--- src/rtl/cpu_ctrl_pkg.sv ---
// Shared definitions for the multicycle CPU control path.
// Contents: FSM state encodings (4 bits), opcode and funct constants,
// ALU operand mux encodings, pc_src encodings, alu_op codes, and a helper
// that maps an R-type funct field to its ALU operation.
package cpu_ctrl_pkg;

  typedef enum logic [3:0] {
    RESET_ST  = 4'd0,
    FETCH     = 4'd1,
    DECODE    = 4'd2,
    EXEC_R    = 4'd3,
    WB_R      = 4'd4,
    EXEC_I    = 4'd5,
    WB_I      = 4'd6,
    MEM_ADDR  = 4'd7,
    MEM_RD    = 4'd8,
    MEM_WR    = 4'd9,
    WB_LW     = 4'd10,
    BRANCH    = 4'd11,
    JUMP      = 4'd12,
    EXCEPTION = 4'd13
  } state_t;

  // Opcodes (IR[31:26])
  localparam logic [5:0] OP_RTYPE = 6'h00;
  localparam logic [5:0] OP_J     = 6'h02;
  localparam logic [5:0] OP_BEQ   = 6'h04;
  localparam logic [5:0] OP_BNE   = 6'h05;
  localparam logic [5:0] OP_ADDI  = 6'h08;
  localparam logic [5:0] OP_LW    = 6'h23;
  localparam logic [5:0] OP_SW    = 6'h2b;

  // R-type funct codes (IR[5:0])
  localparam logic [5:0] FN_ADD = 6'h20;
  localparam logic [5:0] FN_SUB = 6'h22;
  localparam logic [5:0] FN_AND = 6'h24;

  // ALU operand A mux
  localparam logic       MUXA_PC   = 1'b0;
  localparam logic       MUXA_REGA = 1'b1;

  // ALU operand B mux
  localparam logic [1:0] MUXB_REGB    = 2'b00;
  localparam logic [1:0] MUXB_FOUR    = 2'b01;
  localparam logic [1:0] MUXB_IMM     = 2'b10;
  localparam logic [1:0] MUXB_IMM_SL2 = 2'b11;

  // PC source mux
  localparam logic [1:0] PCSRC_ALU    = 2'b00;
  localparam logic [1:0] PCSRC_ALUOUT = 2'b01;
  localparam logic [1:0] PCSRC_JUMP   = 2'b10;
  localparam logic [1:0] PCSRC_EXC    = 2'b11;

  // ALU operations
  localparam logic [2:0] ALU_PASS_A = 3'b000;
  localparam logic [2:0] ALU_ADD    = 3'b001;
  localparam logic [2:0] ALU_SUB    = 3'b010;
  localparam logic [2:0] ALU_AND    = 3'b011;

  // Unrecognised funct codes fall back to add.
  function automatic logic [2:0] funct_to_alu_op(input logic [5:0] fn);
    logic [2:0] op;
    case (fn)
      FN_SUB:  op = ALU_SUB;
      FN_AND:  op = ALU_AND;
      default: op = ALU_ADD;
    endcase
    return op;
  endfunction

endpackage

--- src/rtl/wait_counter.sv ---
// 3-bit wait-state counter for memory-access states.
// Ports:
//   clk     in  system clock
//   reset   in  synchronous, active-low reset (clears the count)
//   i_clr   in  clear count to 0 (priority over enable)
//   i_en    in  count up; holds once the count reaches MEM_WAIT_CYCLES
//   o_done  out count == MEM_WAIT_CYCLES
module wait_counter #(
  parameter int unsigned MEM_WAIT_CYCLES = 1
) (
  input  logic clk,
  input  logic reset,
  input  logic i_clr,
  input  logic i_en,
  output logic o_done
);

  localparam logic [2:0] W_LIMIT = 3'(MEM_WAIT_CYCLES);

  logic [2:0] r_cnt;

  always_ff @(posedge clk) begin
    if (!reset) begin
      r_cnt <= '0;
    end else if (i_clr) begin
      r_cnt <= '0;
    end else if (i_en && !o_done) begin
      r_cnt <= r_cnt + 3'd1;
    end
  end

  assign o_done = (r_cnt == W_LIMIT);

endmodule

--- src/rtl/alu_src_control_fsm.sv ---
// Multicycle Moore control FSM: sequences fetch, decode, execute, memory
// and writeback; drives the ALU operand muxes and datapath write strobes.
// Optional feature macro: OPCODE_EXCEPTION_EN (unknown opcode -> EXCEPTION
// state; otherwise unknown opcodes are NOPs and exc_flag stays 0).
// Ports:
//   clk, reset (sync, active-low)  opcode[5:0], funct[5:0]  alu_zero
//   mux_a_control, mux_b_control[1:0], alu_op[2:0], pc_src[1:0]
//   pc_write, ir_write, mem_write, iord, reg_write, reg_dst, mem_to_reg
//   exc_flag, state_out[3:0] (debug)
// While reset is low every output is forced to 0.
module alu_src_control_fsm
  import cpu_ctrl_pkg::*;
#(
  parameter int unsigned MEM_WAIT_CYCLES = 1
) (
  input  logic       clk,
  input  logic       reset,
  input  logic [5:0] opcode,
  input  logic [5:0] funct,
  input  logic       alu_zero,
  output logic       mux_a_control,
  output logic [1:0] mux_b_control,
  output logic [2:0] alu_op,
  output logic [1:0] pc_src,
  output logic       pc_write,
  output logic       ir_write,
  output logic       mem_write,
  output logic       iord,
  output logic       reg_write,
  output logic       reg_dst,
  output logic       mem_to_reg,
  output logic       exc_flag,
  output logic [3:0] state_out
);

  state_t r_state;
  logic   w_in_wait;
  logic   w_done;
  logic   w_cnt_clr;

  // The state only changes outside wait states or when the wait is done,
  // so clearing on those conditions zeroes the count on every state entry.
  assign w_in_wait = (r_state == FETCH) || (r_state == MEM_RD) || (r_state == MEM_WR);
  assign w_cnt_clr = !w_in_wait || w_done;

  wait_counter #(
    .MEM_WAIT_CYCLES(MEM_WAIT_CYCLES)
  ) u_wait (
    .clk    (clk),
    .reset  (reset),
    .i_clr  (w_cnt_clr),
    .i_en   (w_in_wait),
    .o_done (w_done)
  );

  always_ff @(posedge clk) begin
    if (!reset) begin
      r_state <= RESET_ST;
    end else begin
      case (r_state)
        RESET_ST: r_state <= FETCH;
        FETCH:    if (w_done) r_state <= DECODE;
        DECODE: begin
          case (opcode)
            OP_RTYPE:      r_state <= EXEC_R;
            OP_ADDI:       r_state <= EXEC_I;
            OP_LW, OP_SW:  r_state <= MEM_ADDR;
            OP_BEQ, OP_BNE: r_state <= BRANCH;
            OP_J:          r_state <= JUMP;
`ifdef OPCODE_EXCEPTION_EN
            default:       r_state <= EXCEPTION;
`else
            default:       r_state <= FETCH;
`endif
          endcase
        end
        EXEC_R:   r_state <= WB_R;
        WB_R:     r_state <= FETCH;
        EXEC_I:   r_state <= WB_I;
        WB_I:     r_state <= FETCH;
        MEM_ADDR: r_state <= (opcode == OP_LW) ? MEM_RD : MEM_WR;
        MEM_RD:   if (w_done) r_state <= WB_LW;
        MEM_WR:   if (w_done) r_state <= FETCH;
        WB_LW:    r_state <= FETCH;
        BRANCH:   r_state <= FETCH;
        JUMP:     r_state <= FETCH;
        EXCEPTION: r_state <= FETCH;
        default:  r_state <= RESET_ST;
      endcase
    end
  end

  always_comb begin
    mux_a_control = MUXA_PC;
    mux_b_control = MUXB_REGB;
    alu_op        = ALU_PASS_A;
    pc_src        = PCSRC_ALU;
    pc_write      = 1'b0;
    ir_write      = 1'b0;
    mem_write     = 1'b0;
    iord          = 1'b0;
    reg_write     = 1'b0;
    reg_dst       = 1'b0;
    mem_to_reg    = 1'b0;
    exc_flag      = 1'b0;
    state_out     = '0;
    if (reset) begin
      state_out = r_state;
      case (r_state)
        FETCH: begin
          mux_b_control = MUXB_FOUR;
          alu_op        = ALU_ADD;
          ir_write      = w_done;
          pc_write      = w_done;
        end
        DECODE: begin
          mux_b_control = MUXB_IMM_SL2;
          alu_op        = ALU_ADD;
        end
        EXEC_R: begin
          mux_a_control = MUXA_REGA;
          alu_op        = funct_to_alu_op(funct);
        end
        WB_R: begin
          reg_write = 1'b1;
          reg_dst   = 1'b1;
        end
        EXEC_I, MEM_ADDR: begin
          mux_a_control = MUXA_REGA;
          mux_b_control = MUXB_IMM;
          alu_op        = ALU_ADD;
        end
        WB_I: reg_write = 1'b1;
        MEM_RD: iord = 1'b1;
        MEM_WR: begin
          iord      = 1'b1;
          mem_write = w_done;
        end
        WB_LW: begin
          reg_write  = 1'b1;
          mem_to_reg = 1'b1;
        end
        BRANCH: begin
          mux_a_control = MUXA_REGA;
          alu_op        = ALU_SUB;
          pc_src        = PCSRC_ALUOUT;
          pc_write      = (opcode == OP_BNE) ? !alu_zero : alu_zero;
        end
        JUMP: begin
          pc_src   = PCSRC_JUMP;
          pc_write = 1'b1;
        end
`ifdef OPCODE_EXCEPTION_EN
        EXCEPTION: begin
          exc_flag = 1'b1;
          pc_src   = PCSRC_EXC;
          pc_write = 1'b1;
        end
`endif
        default: ;
      endcase
    end
  end

endmodule
--- config.mk ---
export PLATFORM = ihp-sg13g2
export DESIGN_NAME = alu_src_control_fsm
export DESIGN_NICKNAME = d
export VERILOG_FILES = /design/src/rtl/cpu_ctrl_pkg.sv /design/src/rtl/wait_counter.sv /design/src/rtl/alu_src_control_fsm.sv
export SDC_FILE = /design/constraint.sdc
export NUM_CORES = 1
export LEC_CHECK = 0
export BUFFER_PORTS_ARGS = -buffer_cell sg13g2_buf_2
export CORE_MARGIN = 35
export CORE_UTILIZATION = 35
export DETAILED_ROUTE_END_ITERATION = 7
export GPL_TIMING_DRIVEN = 1
export HOLD_SLACK_MARGIN = 0.02
export PLACE_DENSITY = 0.58
export SLEW_MARGIN = 20
export SYNTH_ARGS = -nofsm -noshare
export SYNTH_HDL_FRONTEND = slang
export SYNTH_SLANG_ARGS = --single-unit
--- constraint.sdc ---
create_clock -name clk -period 0.95 [get_ports clk]
set_input_delay 0 -clock clk [delete_from_list [all_inputs] [get_ports clk]]
set_output_delay 0 -clock clk [all_outputs]
set_load 0.05 [all_outputs]
* Yosys cells after proc, flatten, opt, wreduce, memory -nomap -nowiden
Index checks and enable logic that the tools add are counted.
** Cells by class
- Add/subtract/negate cells :: 1
- Equal/unequal tests :: 25
- Muxes and demuxes :: 31
- Bitwise logic cells :: 1
- Reductions and logical operators :: 19
** Operators by type and width (count)
- $pmux 4 s8 :: 1
- $eq 4x4->1 const B :: 6
- $eq 6x6->1 const B :: 4
- $pmux 4 s5 :: 1
- $mux 1 :: 17
- $eq 4x3->1 const B :: 4
- $mux 4 :: 4
- $eq 6x3->1 const B :: 2
- $pmux 2 s3 :: 2
- $reduce_or 2->1 :: 5
- $eq 4x2->1 const B :: 2
- $pmux 2 s2 :: 2
- $reduce_or 4->1 :: 2
- $reduce_or 7->1 :: 1
- $eq 6x2->1 const B :: 1
- $eq 6x4->1 const B :: 1
- $logic_not 6->1 :: 1
- $mux 2 :: 3
- $ne 2x1->1 const B :: 3
- $eq 4x1->1 const B :: 1
- $logic_not 4->1 :: 1
- $add 3x1->3 const B :: 1
- $eq 3x1->1 const B :: 1
- $logic_not 1->1 :: 3
- other kinds (6) :: 8
** Word-level totals
- Register bits after elaboration :: 7
- Input bits :: 15
- Logic and storage cells :: 79

* Logic depth before layout (Yosys ltp)
Gate-level depths: netlist (run 1).
- Word-level depth :: 6
- Mapped depth :: 6
- Gate-level depth less buffers :: 5

* By module
From an unflattened synthesis (run 1), not the netlist that was laid out.
** Second synthesis, totals
- Cell total of the unflattened synthesis :: 127
- Area, all modules :: 1480.4 um2
** By module, submodules not included
- alu_src_control_fsm :: times used 1, cells each 109, area an instance 1201.0 um2
- wait_counter :: times used 1, cells each 18, area an instance 279.4 um2

* Worst setup path after synthesis (run 1)
No wires, ideal clock.
- Path type :: reg-to-output
- Start :: register r_state[3]
- End :: output reg_write
- Data arrival time :: 1.488 ns
- Required time :: 0.950 ns
- Path slack :: -0.538 ns
- Stages on the path, launching flop included :: 6
- Buffers on the path :: 2
- Cell sequence :: dfrbpq_1 buf_8 inv_1 buf_8 nor4_1 a21o_1
** On the way
- Cells in the longest elaborated chain, start to end :: 4
** Ends and longest elaborated chain
- start, declared :: line alu_src_control_fsm.sv:36 : state_t r_state;
- start signal, assigned :: line alu_src_control_fsm.sv:81 : MEM_ADDR: r_state <= (opcode == OP_LW) ? MEM_RD : MEM_WR;
- $eq 4x4->1 / $eq 4x3->1 (equally long branches) :: line alu_src_control_fsm.sv:109 : case (r_state)
- $reduce_or 3->1 (no line) (*)
- $mux 1 (*) :: line alu_src_control_fsm.sv:109
- $mux 1 (*) :: line alu_src_control_fsm.sv:107 : if (reset) begin
- end, declared :: line alu_src_control_fsm.sv:29 : output logic reg_write,
Every way passes the cells marked *; elsewhere a longest branch is shown, timed or not.

* Final worst setup path (run 1)
- Start :: register u_wait.r_cnt[1]
- End :: register u_wait.r_cnt[1]
** On the way
- Cells in the longest elaborated chain, start to end :: 3
** Ends and longest elaborated chain
- start, declared :: line wait_counter.sv:20 : logic [2:0] r_cnt;
- start signal, assigned :: line wait_counter.sv:28 : r_cnt <= r_cnt + 3'd1;
- branches (longest 3 deep; another with $add 3x1->3)
Several ways; the timed one is not identified.
A chain may end at the register's enable or synchronous reset.

==> metrics.txt, run 1 <==
# TYPE chip_impl_metric gauge
chip_impl_info{name="run_status",value="finished with violations"} 1
chip_impl_info{name="failed_checks",value="negative setup slack"} 1
chip_impl_metric{name="clk_latency",unit="ps"} 150
chip_impl_metric{name="avgSynthCellArea",unit="um2"} 12.04
chip_impl_metric{name="viasPerCell",unit=""} 5.540
chip_impl_metric{name="grt_pass1_wl",unit="um"} 6868
chip_impl_metric{name="synthesis.yosys.warnings",unit=""} 1
chip_impl_metric{name="ys_types",unit=""} 31
chip_impl_metric{name="ctsLongestPathBuffers",unit=""} 2
chip_impl_metric{name="cts.clk_slew.worst_paths",unit="ps"} 50
chip_impl_metric{name="seqPwrFrac",unit=""} 0.401
chip_impl_info{name="synth_top_cells_by_area",value="dfrbpq_1, buf_8, nor2_1"} 1
chip_impl_metric{name="final_min_period_over_clock_period",unit=""} 1.059
chip_impl_metric{name="worst_slew_pin_slew",unit="ps"} 201.2
chip_impl_metric{name="timing.max_slew.rel_slack",unit=""} 0.9198
chip_impl_metric{name="num_vias",unit=""} 1097
chip_impl_info{name="cp_cell_sequence",value="nand2b_2 > or2_2 > buf_1 > buf_8 > nand3_1 > or2_1 > a21oi_1"} 1
chip_impl_metric{name="net_switching",unit="uW"} 395.2
chip_impl_info{name="post-synth-top-area-cell",value="dfrbpq_1"} 1
chip_impl_metric{name="die-width",unit="um"} 135.8
chip_impl_metric{name="cp_data_arrival_time",unit="ps"} 1030
chip_impl_info{name="setup.worst_path.class",value="flop to flop"} 1
chip_impl_info{name="cts.root.buffer_cell",value="buf_2"} 1
chip_impl_metric{name="worst_slack",unit="ps"} -56.11
chip_impl_metric{name="clkSinkCount",unit=""} 7
chip_impl_metric{name="grt_pass1_vias",unit=""} 1066
chip_impl_metric{name="fin_tns_setup",unit="ps"} -240.3
chip_impl_metric{name="i_o_pin_count",unit=""} 35
chip_impl_metric{name="timing.hold.worst_path_depth",unit=""} 4
chip_impl_metric{name="final_layout_size_suffix_gt1_frac",unit=""} 0.3838
chip_impl_metric{name="fp.dieArea",unit="um2"} 18450
chip_impl_metric{name="grtUsageTotal",unit=""} 0.03350
chip_impl_metric{name="timing.final.max_slew_violations",unit=""} 0
chip_impl_metric{name="antenna_violations_before_repair",unit=""} 0
chip_impl_metric{name="placeableCoreArea",unit="um2"} 3977
chip_impl_info{name="hp-class",value="primary input to flop"} 1
chip_impl_metric{name="final.setup_skew",unit="ps"} 0.1966
chip_impl_metric{name="netlist_area",unit="um2"} 1517
chip_impl_metric{name="power_frac_clock",unit=""} 0.115
chip_impl_metric{name="synthDominantCellAreaShare",unit=""} 0.2261
chip_impl_metric{name="pwr_density_cell",unit="nW/um2"} 490.9
chip_impl_metric{name="number_of_clock_buffers_inserted_by_tritoncts",unit=""} 3
chip_impl_metric{name="post_dr_wirelength_cell",unit="um"} 25.64
chip_impl_metric{name="area_delta_synth_final",unit="%"} 53.35
chip_impl_metric{name="dp_hpwl",unit="um"} 3890
chip_impl_info{name="unrepaired_setup_endpoints_after_global_routing",value="yes"} 1
chip_impl_metric{name="pin_count_of_the_biggest_net_entering_global_routing",unit=""} 9
chip_impl_metric{name="die_height",unit="um"} 135.8
chip_impl_metric{name="initial_core_utilization",unit=""} 0.3814
chip_impl_metric{name="ant_nets",unit=""} 0
chip_impl_metric{name="num_rows",unit=""} 16
chip_impl_info{name="cts_tree",value="built"} 1
chip_impl_metric{name="path_max_fanout",unit=""} 3
chip_impl_metric{name="synth.yosys.seq_area_share",unit=""} 0.2261
chip_impl_metric{name="n_tap_cell",unit=""} 0
chip_impl_info{name="dominantRegCellSynth",value="dfrbpq_1"} 1
chip_impl_metric{name="antenna_cells",unit=""} 0
chip_impl_metric{name="synthCells",unit=""} 126
chip_impl_metric{name="place.gp.congestion",unit=""} 0.5384
chip_impl_info{name="critPathLaunchType",value="flop"} 1
chip_impl_metric{name="fanout_violations",unit=""} 0
chip_impl_metric{name="placed_cells",unit=""} 175
chip_impl_metric{name="cts.htree.levels",unit=""} 1
chip_impl_metric{name="port_buffers",unit=""} 32
chip_impl_metric{name="power_leakage",unit="uW"} 0.1156
chip_impl_metric{name="p_int",unit="uW"} 746.4
chip_impl_metric{name="finalHoldViolCount",unit=""} 0
chip_impl_metric{name="overflow",unit=""} 0
chip_impl_metric{name="worst_reg_to_reg_cells",unit=""} 7
chip_impl_metric{name="slowest_delay",unit="ps"} 190
chip_impl_metric{name="dr.pass1.iters",unit=""} 4
chip_impl_metric{name="crit_required",unit="ps"} 980
chip_impl_metric{name="final_cells",unit=""} 198
chip_impl_metric{name="postSynthRegisterBits",unit=""} 7
chip_impl_info{name="highest-signal-layer",value="Metal4"} 1
chip_impl_metric{name="combinationalPowerShare",unit=""} 0.484
chip_impl_metric{name="clock.fmax",unit="MHz"} 993.9
chip_impl_metric{name="metal4_length",unit="um"} 91
chip_impl_info{name="cp-end-kind",value="flop"} 1
chip_impl_metric{name="finalWirelength",unit="um"} 5077
chip_impl_metric{name="remaining_drc_errors",unit=""} 0
chip_impl_metric{name="drt_iter0_drc",unit=""} 44
chip_impl_metric{name="swShare",unit=""} 0.3462
chip_impl_metric{name="layout_min_cycle_time",unit="ps"} 1006
chip_impl_metric{name="design.final.nets",unit=""} 214
chip_impl_metric{name="worst_ir_drop_vdd",unit="uV"} 4462
chip_impl_info{name="critical-path-slowest-cell",value="dfrbpq_2"} 1
chip_impl_metric{name="max_cap_viols",unit=""} 0
chip_impl_metric{name="dr_wl_metal3",unit="um"} 2129
chip_impl_metric{name="post_route_metal2_wirelength",unit="um"} 2856
chip_impl_metric{name="setup_violation_total_in_the_final_timing_report",unit=""} 10
==> worst max-delay path: cells and delay by family, from the launching register on <==
family | cells | cell delay (ps)
AND/OR/NAND/NOR | 4 | 460
flip-flops | 1 | 190
AO/OA/AOI/OAI | 1 | 70
buffers and inverters | 2 | 170
==> cells in the mapped netlist, types with 2 or more instances <==
master    instances
nor3_1           11
nand3_1           2
or2_1             3
nor2_1           15
nand2b_1          6
inv_1             5
dfrbpq_1          7
xor2_1            3
nor4_1            6
buf_8             6
nor2b_1           3
a22oi_1           6
o21ai_1          10
nand2_1          14
and2_1            4
buf_1             2
nand4_1           3
a21oi_1           7
==> final timing paths <==
| check | from | end | slack [ps] |
|---|---|---|---|
| worst max-delay path | u_wait.r_cnt[1] | u_wait.r_cnt[1] | -60 |
| worst min-delay path | opcode[4] | r_state[2] | 130 |
| worst max register to register | u_wait.r_cnt[1] | u_wait.r_cnt[1] | -60 |
| worst min register to register | u_wait.r_cnt[0] | u_wait.r_cnt[0] | 310 |
==> placed cells by master (no fill, tap or decap) <==
master and instances:
xor2_1 3, inv_4 1, inv_2 1, nand2b_1 5
nand2_1 10, nand3_1 2, buf_4 5, buf_1 28
tielo 2, nor2b_2 1, dfrbpq_1 3, a21oi_2 2
nor2b_1 2, dfrbpq_2 4, nand4_1 3, nor2_1 10
nand2_2 4, a22oi_1 6, nor3_1 7, nand2b_2 2
xnor2_1 1, nor4_2 3, nor4_1 4, or4_1 1
nor3_2 4, a21o_2 1, tiehi 7, inv_1 5
or2_2 1, or2_1 3, and2_1 3, buf_2 29
nor2_2 6, buf_8 11, and3_1 1, o21ai_1 10
nand3b_1 1, and2_2 1, a21oi_1 5
==> repair_timing <==
item,4_1_cts,5_1_grt
pin swaps,5,9
hold buffers,0,0
setup buffers,9,10
resized for setup,27,22
endpoints found under the setup margin,14,16
==> cell type report <==
| class | instances | area, um2 |
|---|---|---|
| tie cells | 9 | 65.32 |
| inverters | 6 | 39.92 |
| clock buffers | 3 | 27.22 |
| clock inverters | 1 | 5.443 |
| flip-flops and latches | 7 | 350.2 |
| fillers | 254 | 1651 |
| multi-input cells | 102 | 1067 |
| repair buffers | 70 | 771.1 |
==> registers in the layout (all words and copies together) (netlist names) <==
signal	count
u_wait.r_cnt	3
r_state	4
==> stage by stage <==
| step | hold slack, ps | utilization | power, uW | setup slack (ps) | instance area [um2] |
|---|---|---|---|---|---|
| finish | 132.8 | 0.5849 | 1142 | -56.11 | 2326 |
| global route | 138.0 | 0.5849 | 1203 | -129.9 | 2326 |
| CTS | 123.4 | 0.5315 | 1061 | -22.89 | 2114 |
| detailed placement | 279.9 | 0.4726 | 863.4 | -1.780 | 1880 |
| global placement | 285.0 | 0.4726 | 859.9 | 22.03 | 1880 |
| floorplan | 147.4 | - | 765.3 | -138.4 | 1608 |
==> power groups by stage <==
| stage | Clock [uW] | Sequential, uW | Combinational [uW] |
|---|---|---|---|
| floorplan | 0 | 449 | 316 |
| global placement | 0 | 455 | 405 |
| detailed placement | 0 | 456 | 408 |
| CTS | 137 | 455 | 468 |
| global route | 150 | 459 | 594 |
| finish | 131 | 458 | 553 |
==> per-layer routing <==
layer,vias to the layer above,GRT usage
Metal1,576,-
Metal2,499,0.08141
Metal3,22,0.05531
Metal4,0,0
Metal5,-,0
==> cell families (layout without fill, tap and decap cells) <==
| kind of cell | after synthesis | in the layout | share of synthesized area |
|---|---|---|---|
| simple gates | 74 | 74 | 0.4415 |
| other cells | 2 | 9 | 0.009571 |
| xor+xnor | 4 | 4 | 0.03828 |
| buf+inv | 15 | 80 | 0.1316 |
| compound gates | 24 | 24 | 0.1530 |
| flops | 7 | 7 | 0.2261 |
(Power assumes the default switching activity.)
==> inputs of run 2 (changes only) <==
Settings changed: CELL_PAD_IN_SITES_DETAIL_PLACEMENT set to 1, CELL_PAD_IN_SITES_GLOBAL_PLACEMENT set to 2, CORE_ASPECT_RATIO set to 1.2, CORE_UTILIZATION 35 to 29, PLACE_DENSITY 0.58 to 0.8, SETUP_SLACK_MARGIN set to 0.2.
==> metrics.txt, run 2 (synthesis gave the netlist of run 1 again) <==
# TYPE chip_impl_metric gauge
chip_impl_metric{name="metal2_usage",unit=""} 0.09530
chip_impl_metric{name="initial_core_utilization",unit=""} 0.3051
chip_impl_info{name="cts.root.buffer_cell",value="buf_4"} 1
chip_impl_metric{name="globalRoutemetal3Util",unit=""} 0.05343
chip_impl_info{name="cp_cell_sequence",value="nand2b_2 > buf_1 > buf_1 > nor3_1 > o21ai_1 > a22oi_1 > nor2_1"} 1
chip_impl_metric{name="clock.fmax",unit="MHz"} 971.5
chip_impl_metric{name="ant_nets",unit=""} 0
chip_impl_metric{name="placeableCoreArea",unit="um2"} 4971
chip_impl_metric{name="worst_slew_pin_slew",unit="ps"} 232.5
chip_impl_metric{name="final.setup_skew",unit="ps"} 0.2829
chip_impl_metric{name="port_buffers",unit=""} 32
chip_impl_info{name="layout_commonest_cell",value="buf_1"} 1
chip_impl_metric{name="i_o_pin_count",unit=""} 35
chip_impl_metric{name="dr_wl_metal3",unit="um"} 2369
chip_impl_metric{name="layout_min_cycle_time",unit="ps"} 1029
chip_impl_metric{name="dr.pass1.iters",unit=""} 4
chip_impl_metric{name="final_layout_size_suffix_gt1_frac",unit=""} 0.4703
chip_impl_metric{name="pwr_density_cell",unit="nW/um2"} 488.9
chip_impl_metric{name="worst_ir_drop_vdd",unit="uV"} 1889
chip_impl_metric{name="timing.max_slew.rel_slack",unit=""} 0.9073
chip_impl_metric{name="max_cap_viols",unit=""} 0
chip_impl_metric{name="pin_count_of_the_biggest_net_entering_global_routing",unit=""} 8
chip_impl_metric{name="final_min_period_over_clock_period",unit=""} 1.083
chip_impl_metric{name="fanout_violations",unit=""} 0
chip_impl_metric{name="dp_hpwl",unit="um"} 4323
chip_impl_metric{name="cts.clk_slew.worst_paths",unit="ps"} 30
chip_impl_metric{name="preCtsSetupSlack",unit="ps"} 3.376
chip_impl_info{name="failed_checks",value="negative setup slack"} 1
chip_impl_info{name="cp-end-kind",value="flop"} 1
chip_impl_metric{name="remaining_drc_errors",unit=""} 0
chip_impl_metric{name="timing.hold.worst_path_depth",unit=""} 4
chip_impl_metric{name="path_max_fanout",unit=""} 2
chip_impl_metric{name="post_dr_wirelength_cell",unit="um"} 29.60
chip_impl_metric{name="viasPerCell",unit=""} 5.644
chip_impl_info{name="hp-class",value="primary input to flop"} 1
chip_impl_metric{name="fp.dieArea",unit="um2"} 20300
chip_impl_metric{name="grt_pass1_wl",unit="um"} 8157
chip_impl_metric{name="post_route_metal2_wirelength",unit="um"} 4023
chip_impl_metric{name="die-width",unit="um"} 136.0
chip_impl_metric{name="timing.final.max_slew_violations",unit=""} 0
chip_impl_metric{name="place.gp.congestion",unit=""} 0.5055
chip_impl_metric{name="overflow",unit=""} 0
chip_impl_metric{name="clkSinkCount",unit=""} 7
chip_impl_metric{name="num_vias",unit=""} 1236
chip_impl_metric{name="utilization_after_layout",unit=""} 0.5617
chip_impl_info{name="cts_tree",value="built"} 1
chip_impl_metric{name="antenna_cells",unit=""} 0
chip_impl_info{name="biggestRegsByFlops",value="r_state: 4 flops, u_wait.r_cnt: 3 flops"} 1
chip_impl_metric{name="cts_hold_buf",unit=""} 0
chip_impl_metric{name="finalWirelength",unit="um"} 6483
chip_impl_metric{name="largest_register_ff_count",unit=""} 4
chip_impl_metric{name="slowest_delay",unit="ps"} 180
chip_impl_metric{name="setup_violation_total_in_the_final_timing_report",unit=""} 11
chip_impl_metric{name="cts.htree.levels",unit=""} 1
chip_impl_metric{name="metal4_length",unit="um"} 90
chip_impl_info{name="setup.worst_path.class",value="flop to flop"} 1
chip_impl_metric{name="worst_slack",unit="ps"} -79.30
chip_impl_metric{name="num_rows",unit=""} 20
chip_impl_info{name="unrepaired_setup_endpoints_after_global_routing",value="yes"} 1
chip_impl_metric{name="drt_iter0_drc",unit=""} 73
chip_impl_metric{name="power_leakage",unit="uW"} 0.1370
chip_impl_metric{name="grtUsageTotal",unit=""} 0.03611
chip_impl_metric{name="worst_reg_to_reg_cells",unit=""} 7
chip_impl_metric{name="number_of_clock_buffers_inserted_by_tritoncts",unit=""} 3
chip_impl_metric{name="antenna_violations_before_repair",unit=""} 0
chip_impl_metric{name="area_delta_synth_final",unit="%"} 84.09
chip_impl_metric{name="design.final.nets",unit=""} 235
chip_impl_metric{name="cp_data_arrival_time",unit="ps"} 1070
chip_impl_metric{name="finalHoldViolCount",unit=""} 0
chip_impl_metric{name="grt_use_metal4",unit=""} 0
chip_impl_metric{name="ctsLongestPathBuffers",unit=""} 2
chip_impl_info{name="critPathLaunchType",value="flop"} 1
chip_impl_metric{name="die_height",unit="um"} 149.2
chip_impl_info{name="grt.busiest_layer",value="Metal2"} 1
chip_impl_info{name="timing.critical_path.mode_cell",value="buf_1"} 1
chip_impl_metric{name="grt_pass1_vias",unit=""} 1205
chip_impl_metric{name="crit_required",unit="ps"} 990
chip_impl_info{name="registers.top_by_ff_count",value="r_state"} 1
chip_impl_info{name="critical-path-slowest-cell",value="dfrbpq_2"} 1
chip_impl_info{name="run_status",value="finished with violations"} 1
chip_impl_metric{name="clk_latency",unit="ps"} 160
chip_impl_info{name="layout.cells.most_common_list",value="buf_1, buf_8, buf_2"} 1
chip_impl_metric{name="n_tap_cell",unit=""} 0
==> run 2: changes by cell type in the layout (fill, tap and decap cells not counted), moves of 3 or more <==
cell / before / now
nor3_2: 4 / 7
nand2_1: 10 / 5
buf_8: 11 / 26
buf_2: 29 / 25
buf_1: 28 / 38
nand2_2: 4 / 9
nor3_1: 7 / 4
==> run 2: final cells by class <==
class | instances | area, um2
Fill cell | 367 | 2179
Timing Repair Buffer | 91 | 1145
Multi-Input combinational cell | 102 | 1129
Sequential cell | 7 | 353.8
Tie cell | 9 | 65.32
Inverter | 6 | 50.80
Clock buffer | 3 | 43.55
Clock inverter | 1 | 5.443
==> run 2: worst paths after layout <==
| path | start | endpoint | slack, ps |
|---|---|---|---|
| max | u_wait.r_cnt[1] | r_state[1] | -80 |
| min | opcode[4] | r_state[1] | 160 |
| max reg2reg | u_wait.r_cnt[1] | r_state[1] | -80 |
| min reg2reg | u_wait.r_cnt[0] | u_wait.r_cnt[0] | 270 |
==> run 2: timing repair <==
item | CTS | global route
setup buffers | 23 | 16
gates cloned | 0 | 0
gates resized for setup | 59 | 33
pin swaps | 14 | 22
endpoints found under the setup margin | 24 | 25
==> run 2: where the power goes <==
part           total [uW]  switching, uW  internal, uW
combinational         716            381           335
sequential            465           26.7           438
clock                 184           65.5           118
==> run 2: metal layers <==
layer	vias to the layer above	part of all wire
Metal1	618	-
Metal4	0	0.014
Metal2	595	0.62
Metal3	23	0.37
Metal5	-	0
==> run 2: worst max-delay path: cells and delay by family, from the launching register on <==
family	cells	cell delay, ps
simple gates	3	350
compound gates	2	220
flops	1	180
buf+inv	2	160
==> run 2: per-stage QoR <==
stage               power, uW  instance area (um2)  hold WS (ps)  TNS, ps  instances
finish                   1365                 2792         157.6   -483.2        219
global route             1425                 2792         159.5    -1105        219
global placement        887.3                 1950         283.6        0        176
CTS                      1230                 2522         137.8   -27.16        203
floorplan               786.3                 1677         152.0   -168.3        133
detailed placement      897.0                 1950         298.3        0        176
==> inputs of run 3 (changes only) <==
Settings changed: CORE_MARGIN 35 to 24, CORE_UTILIZATION 29 to 31, PLACE_DENSITY 0.8 to 0.85.
Clock period 0.95 ns to 1.21 ns, I/O delays scaled along.
==> metrics.txt, run 3 (synthesis gave the netlist of run 1 again) <==
# TYPE chip_impl_metric gauge
chip_impl_info{name="run_status",value="finished clean"} 1
chip_impl_metric{name="dp_hpwl",unit="um"} 3622
chip_impl_metric{name="grt_use_metal4",unit=""} 0
chip_impl_metric{name="die-width",unit="um"} 111.9
chip_impl_metric{name="power_leakage",unit="uW"} 0.1491
chip_impl_metric{name="power_frac_clock",unit=""} 0.180
chip_impl_metric{name="timing.critical_path.buf_inv",unit=""} 1
chip_impl_metric{name="grt_pass1_vias",unit=""} 1051
chip_impl_metric{name="path_max_fanout",unit=""} 3
chip_impl_metric{name="clkSinkCount",unit=""} 7
chip_impl_metric{name="swShare",unit=""} 0.3438
chip_impl_metric{name="finalHoldViolCount",unit=""} 0
chip_impl_metric{name="clk_latency",unit="ps"} 170
chip_impl_metric{name="antenna_violations_before_repair",unit=""} 0
chip_impl_metric{name="fp.dieArea",unit="um2"} 13940
chip_impl_metric{name="fin_total_pwr",unit="uW"} 885.8
chip_impl_metric{name="grt_pass1_wl",unit="um"} 6861
chip_impl_info{name="critPathLaunchType",value="flop"} 1
chip_impl_info{name="registers.top_by_ff_count",value="r_state"} 1
chip_impl_info{name="worst_path_dominant_cell_family",value="simple AND/OR/NAND/NOR gates"} 1
chip_impl_metric{name="grtUsageTotal",unit=""} 0.04411
chip_impl_metric{name="pwr_density_cell",unit="nW/um2"} 421.9
chip_impl_metric{name="seqPwrFrac",unit=""} 0.408
chip_impl_metric{name="timing.max_slew.rel_slack",unit=""} 0.9030
chip_impl_metric{name="setup_violation_total_in_the_final_timing_report",unit=""} 0
chip_impl_metric{name="placeableCoreArea",unit="um2"} 4585
chip_impl_metric{name="cts.clk_slew.worst_paths",unit="ps"} 40
chip_impl_metric{name="i_o_pin_count",unit=""} 35
chip_impl_info{name="cts_tree",value="built"} 1
chip_impl_metric{name="antenna_cells",unit=""} 0
chip_impl_info{name="cp-end-kind",value="output port"} 1
chip_impl_info{name="grt.busiest_layer",value="Metal2"} 1
chip_impl_metric{name="placed_cells",unit=""} 165
chip_impl_metric{name="finalWirelength",unit="um"} 4539
chip_impl_metric{name="p_int",unit="uW"} 581.1
chip_impl_metric{name="initial_core_utilization",unit=""} 0.3308
chip_impl_metric{name="worst_slew_pin_slew",unit="ps"} 243.3
chip_impl_info{name="unrepaired_setup_endpoints_after_global_routing",value="yes"} 1
chip_impl_metric{name="port_buffers",unit=""} 32
chip_impl_metric{name="combinationalPowerShare",unit=""} 0.412
chip_impl_metric{name="fanout_violations",unit=""} 0
chip_impl_metric{name="number_of_clock_buffers_inserted_by_tritoncts",unit=""} 3
chip_impl_info{name="cts.root.buffer_cell",value="buf_4"} 1
chip_impl_info{name="biggestRegsByFlops",value="r_state: 4 flops, u_wait.r_cnt: 3 flops"} 1
chip_impl_metric{name="pin_count_of_the_biggest_net_entering_global_routing",unit=""} 9
chip_impl_metric{name="fin_tns_setup",unit="ps"} 0
chip_impl_metric{name="post_dr_wirelength_cell",unit="um"} 25.64
chip_impl_metric{name="metal2_usage",unit=""} 0.1136
chip_impl_info{name="layout.cells.most_common_list",value="buf_2, buf_4, nor2_1"} 1
chip_impl_metric{name="slowest_delay",unit="ps"} 180
chip_impl_metric{name="cp_data_arrival_time",unit="ps"} 1000
chip_impl_metric{name="num_vias",unit=""} 1017
chip_impl_metric{name="final_cells",unit=""} 177
chip_impl_metric{name="worst_ir_drop_vdd",unit="uV"} 5112
chip_impl_metric{name="place.gp.congestion",unit=""} 0.5300
chip_impl_metric{name="clock.fmax",unit="MHz"} 998.4
chip_impl_info{name="layout_commonest_cell",value="buf_2"} 1
chip_impl_metric{name="cts.htree.levels",unit=""} 1
chip_impl_metric{name="net_switching",unit="uW"} 304.5
chip_impl_metric{name="globalRoutemetal3Util",unit=""} 0.06785
chip_impl_metric{name="ctsLongestPathBuffers",unit=""} 2
chip_impl_metric{name="max_cap_viols",unit=""} 0
chip_impl_metric{name="n_tap_cell",unit=""} 0
chip_impl_metric{name="area_delta_synth_final",unit="%"} 38.40
chip_impl_info{name="critical-path-slowest-cell",value="dfrbpq_2"} 1
chip_impl_metric{name="overflow",unit=""} 0
chip_impl_metric{name="final.setup_skew",unit="ps"} 0.5907
chip_impl_metric{name="ant_nets",unit=""} 0
chip_impl_metric{name="drt_iter0_drc",unit=""} 63
chip_impl_metric{name="layout_min_cycle_time",unit="ps"} 1002
chip_impl_info{name="hp-class",value="primary input to flop"} 1
chip_impl_metric{name="num_rows",unit=""} 19
chip_impl_metric{name="largest_register_ff_count",unit=""} 4
chip_impl_metric{name="viasPerCell",unit=""} 5.746
chip_impl_metric{name="timing.final.max_slew_violations",unit=""} 0
chip_impl_info{name="cp_cell_sequence",value="nand2b_2 > or2_2 > nor3_2 > a21oi_2 > o21ai_1 > buf_4"} 1
chip_impl_metric{name="remaining_drc_errors",unit=""} 0
chip_impl_metric{name="dr.pass1.iters",unit=""} 4
chip_impl_metric{name="cts_hold_buf",unit=""} 0
chip_impl_metric{name="nFillCells",unit=""} 358
chip_impl_metric{name="die_height",unit="um"} 124.6
chip_impl_metric{name="final_min_period_over_clock_period",unit=""} 0.8278
chip_impl_info{name="setup.worst_path.class",value="flop to output port"} 1
chip_impl_metric{name="design.final.nets",unit=""} 193
chip_impl_metric{name="final_layout_size_suffix_gt1_frac",unit=""} 0.4181
chip_impl_metric{name="crit_required",unit="ps"} 1210
[run 3: final cells by class]
type | count | area [um2] | share of cell area
multi-input cells | 102 | 1063 | 0.5065
repair buffers | 49 | 529.8 | 0.2524
flip-flops and latches | 7 | 352.0 | 0.1677
tie cells | 9 | 65.32 | 0.03111
clock buffers | 3 | 43.55 | 0.02074
inverters | 6 | 39.92 | 0.01901
clock inverters | 1 | 5.443 | 0.002593
[run 3: path summary, 6_finish.rpt]
check / from / to / slack, ps / depth (start not counted)
max: u_wait.r_cnt[1] / pc_write / 210 / 6
min reg2reg: u_wait.r_cnt[0] / u_wait.r_cnt[0] / 270 / 1
max reg2reg: r_state[2] / r_state[3] / 240 / 5
min: opcode[4] / r_state[2] / 110 / 4
[run 3: per-stage QoR]
step           cell area, um2  hold WS (ps)    util  setup slack (ps)
6_report                 2099         105.2  0.4579             208.4
5_1_grt                  2099         113.3  0.4579             147.8
4_1_cts                  1941         106.2  0.4234             146.8
3_5_place_dp             1791         283.3  0.3906             254.1
3_3_place_gp             1791         277.1  0.3906             227.2
2_1_floorplan            1600         147.4       -             121.6
[run 3: power groups by stage]
stage / registers, uW / clock network [uW] / logic, uW
after floorplan: 353 / 0 / 246
after global placement: 357 / 0 / 296
after detailed placement: 358 / 0 / 299
after CTS: 357 / 163 / 332
after global routing: 364 / 176 / 393
final: 362 / 160 / 364
[run 3: repair_timing]
action / CTS / global route
setup buffers: 5 / 3
hold endpoints to repair: 0 / 0
pin swaps: 3 / 3
gates resized for setup: 13 / 28
setup endpoints to repair: 11 / 16
[run 3: routing by layer]
metal	wire length, um	part of all wire
Metal2	2437	0.54
Metal3	2031	0.45
Metal4	57	0.013
Metal5	13	0.0029
[run 3: tightest hold or removal path, stage by stage]
cell and delay, ps:
buf_2 80, nor4_1 50, a22oi_1 70, nor3_1 40
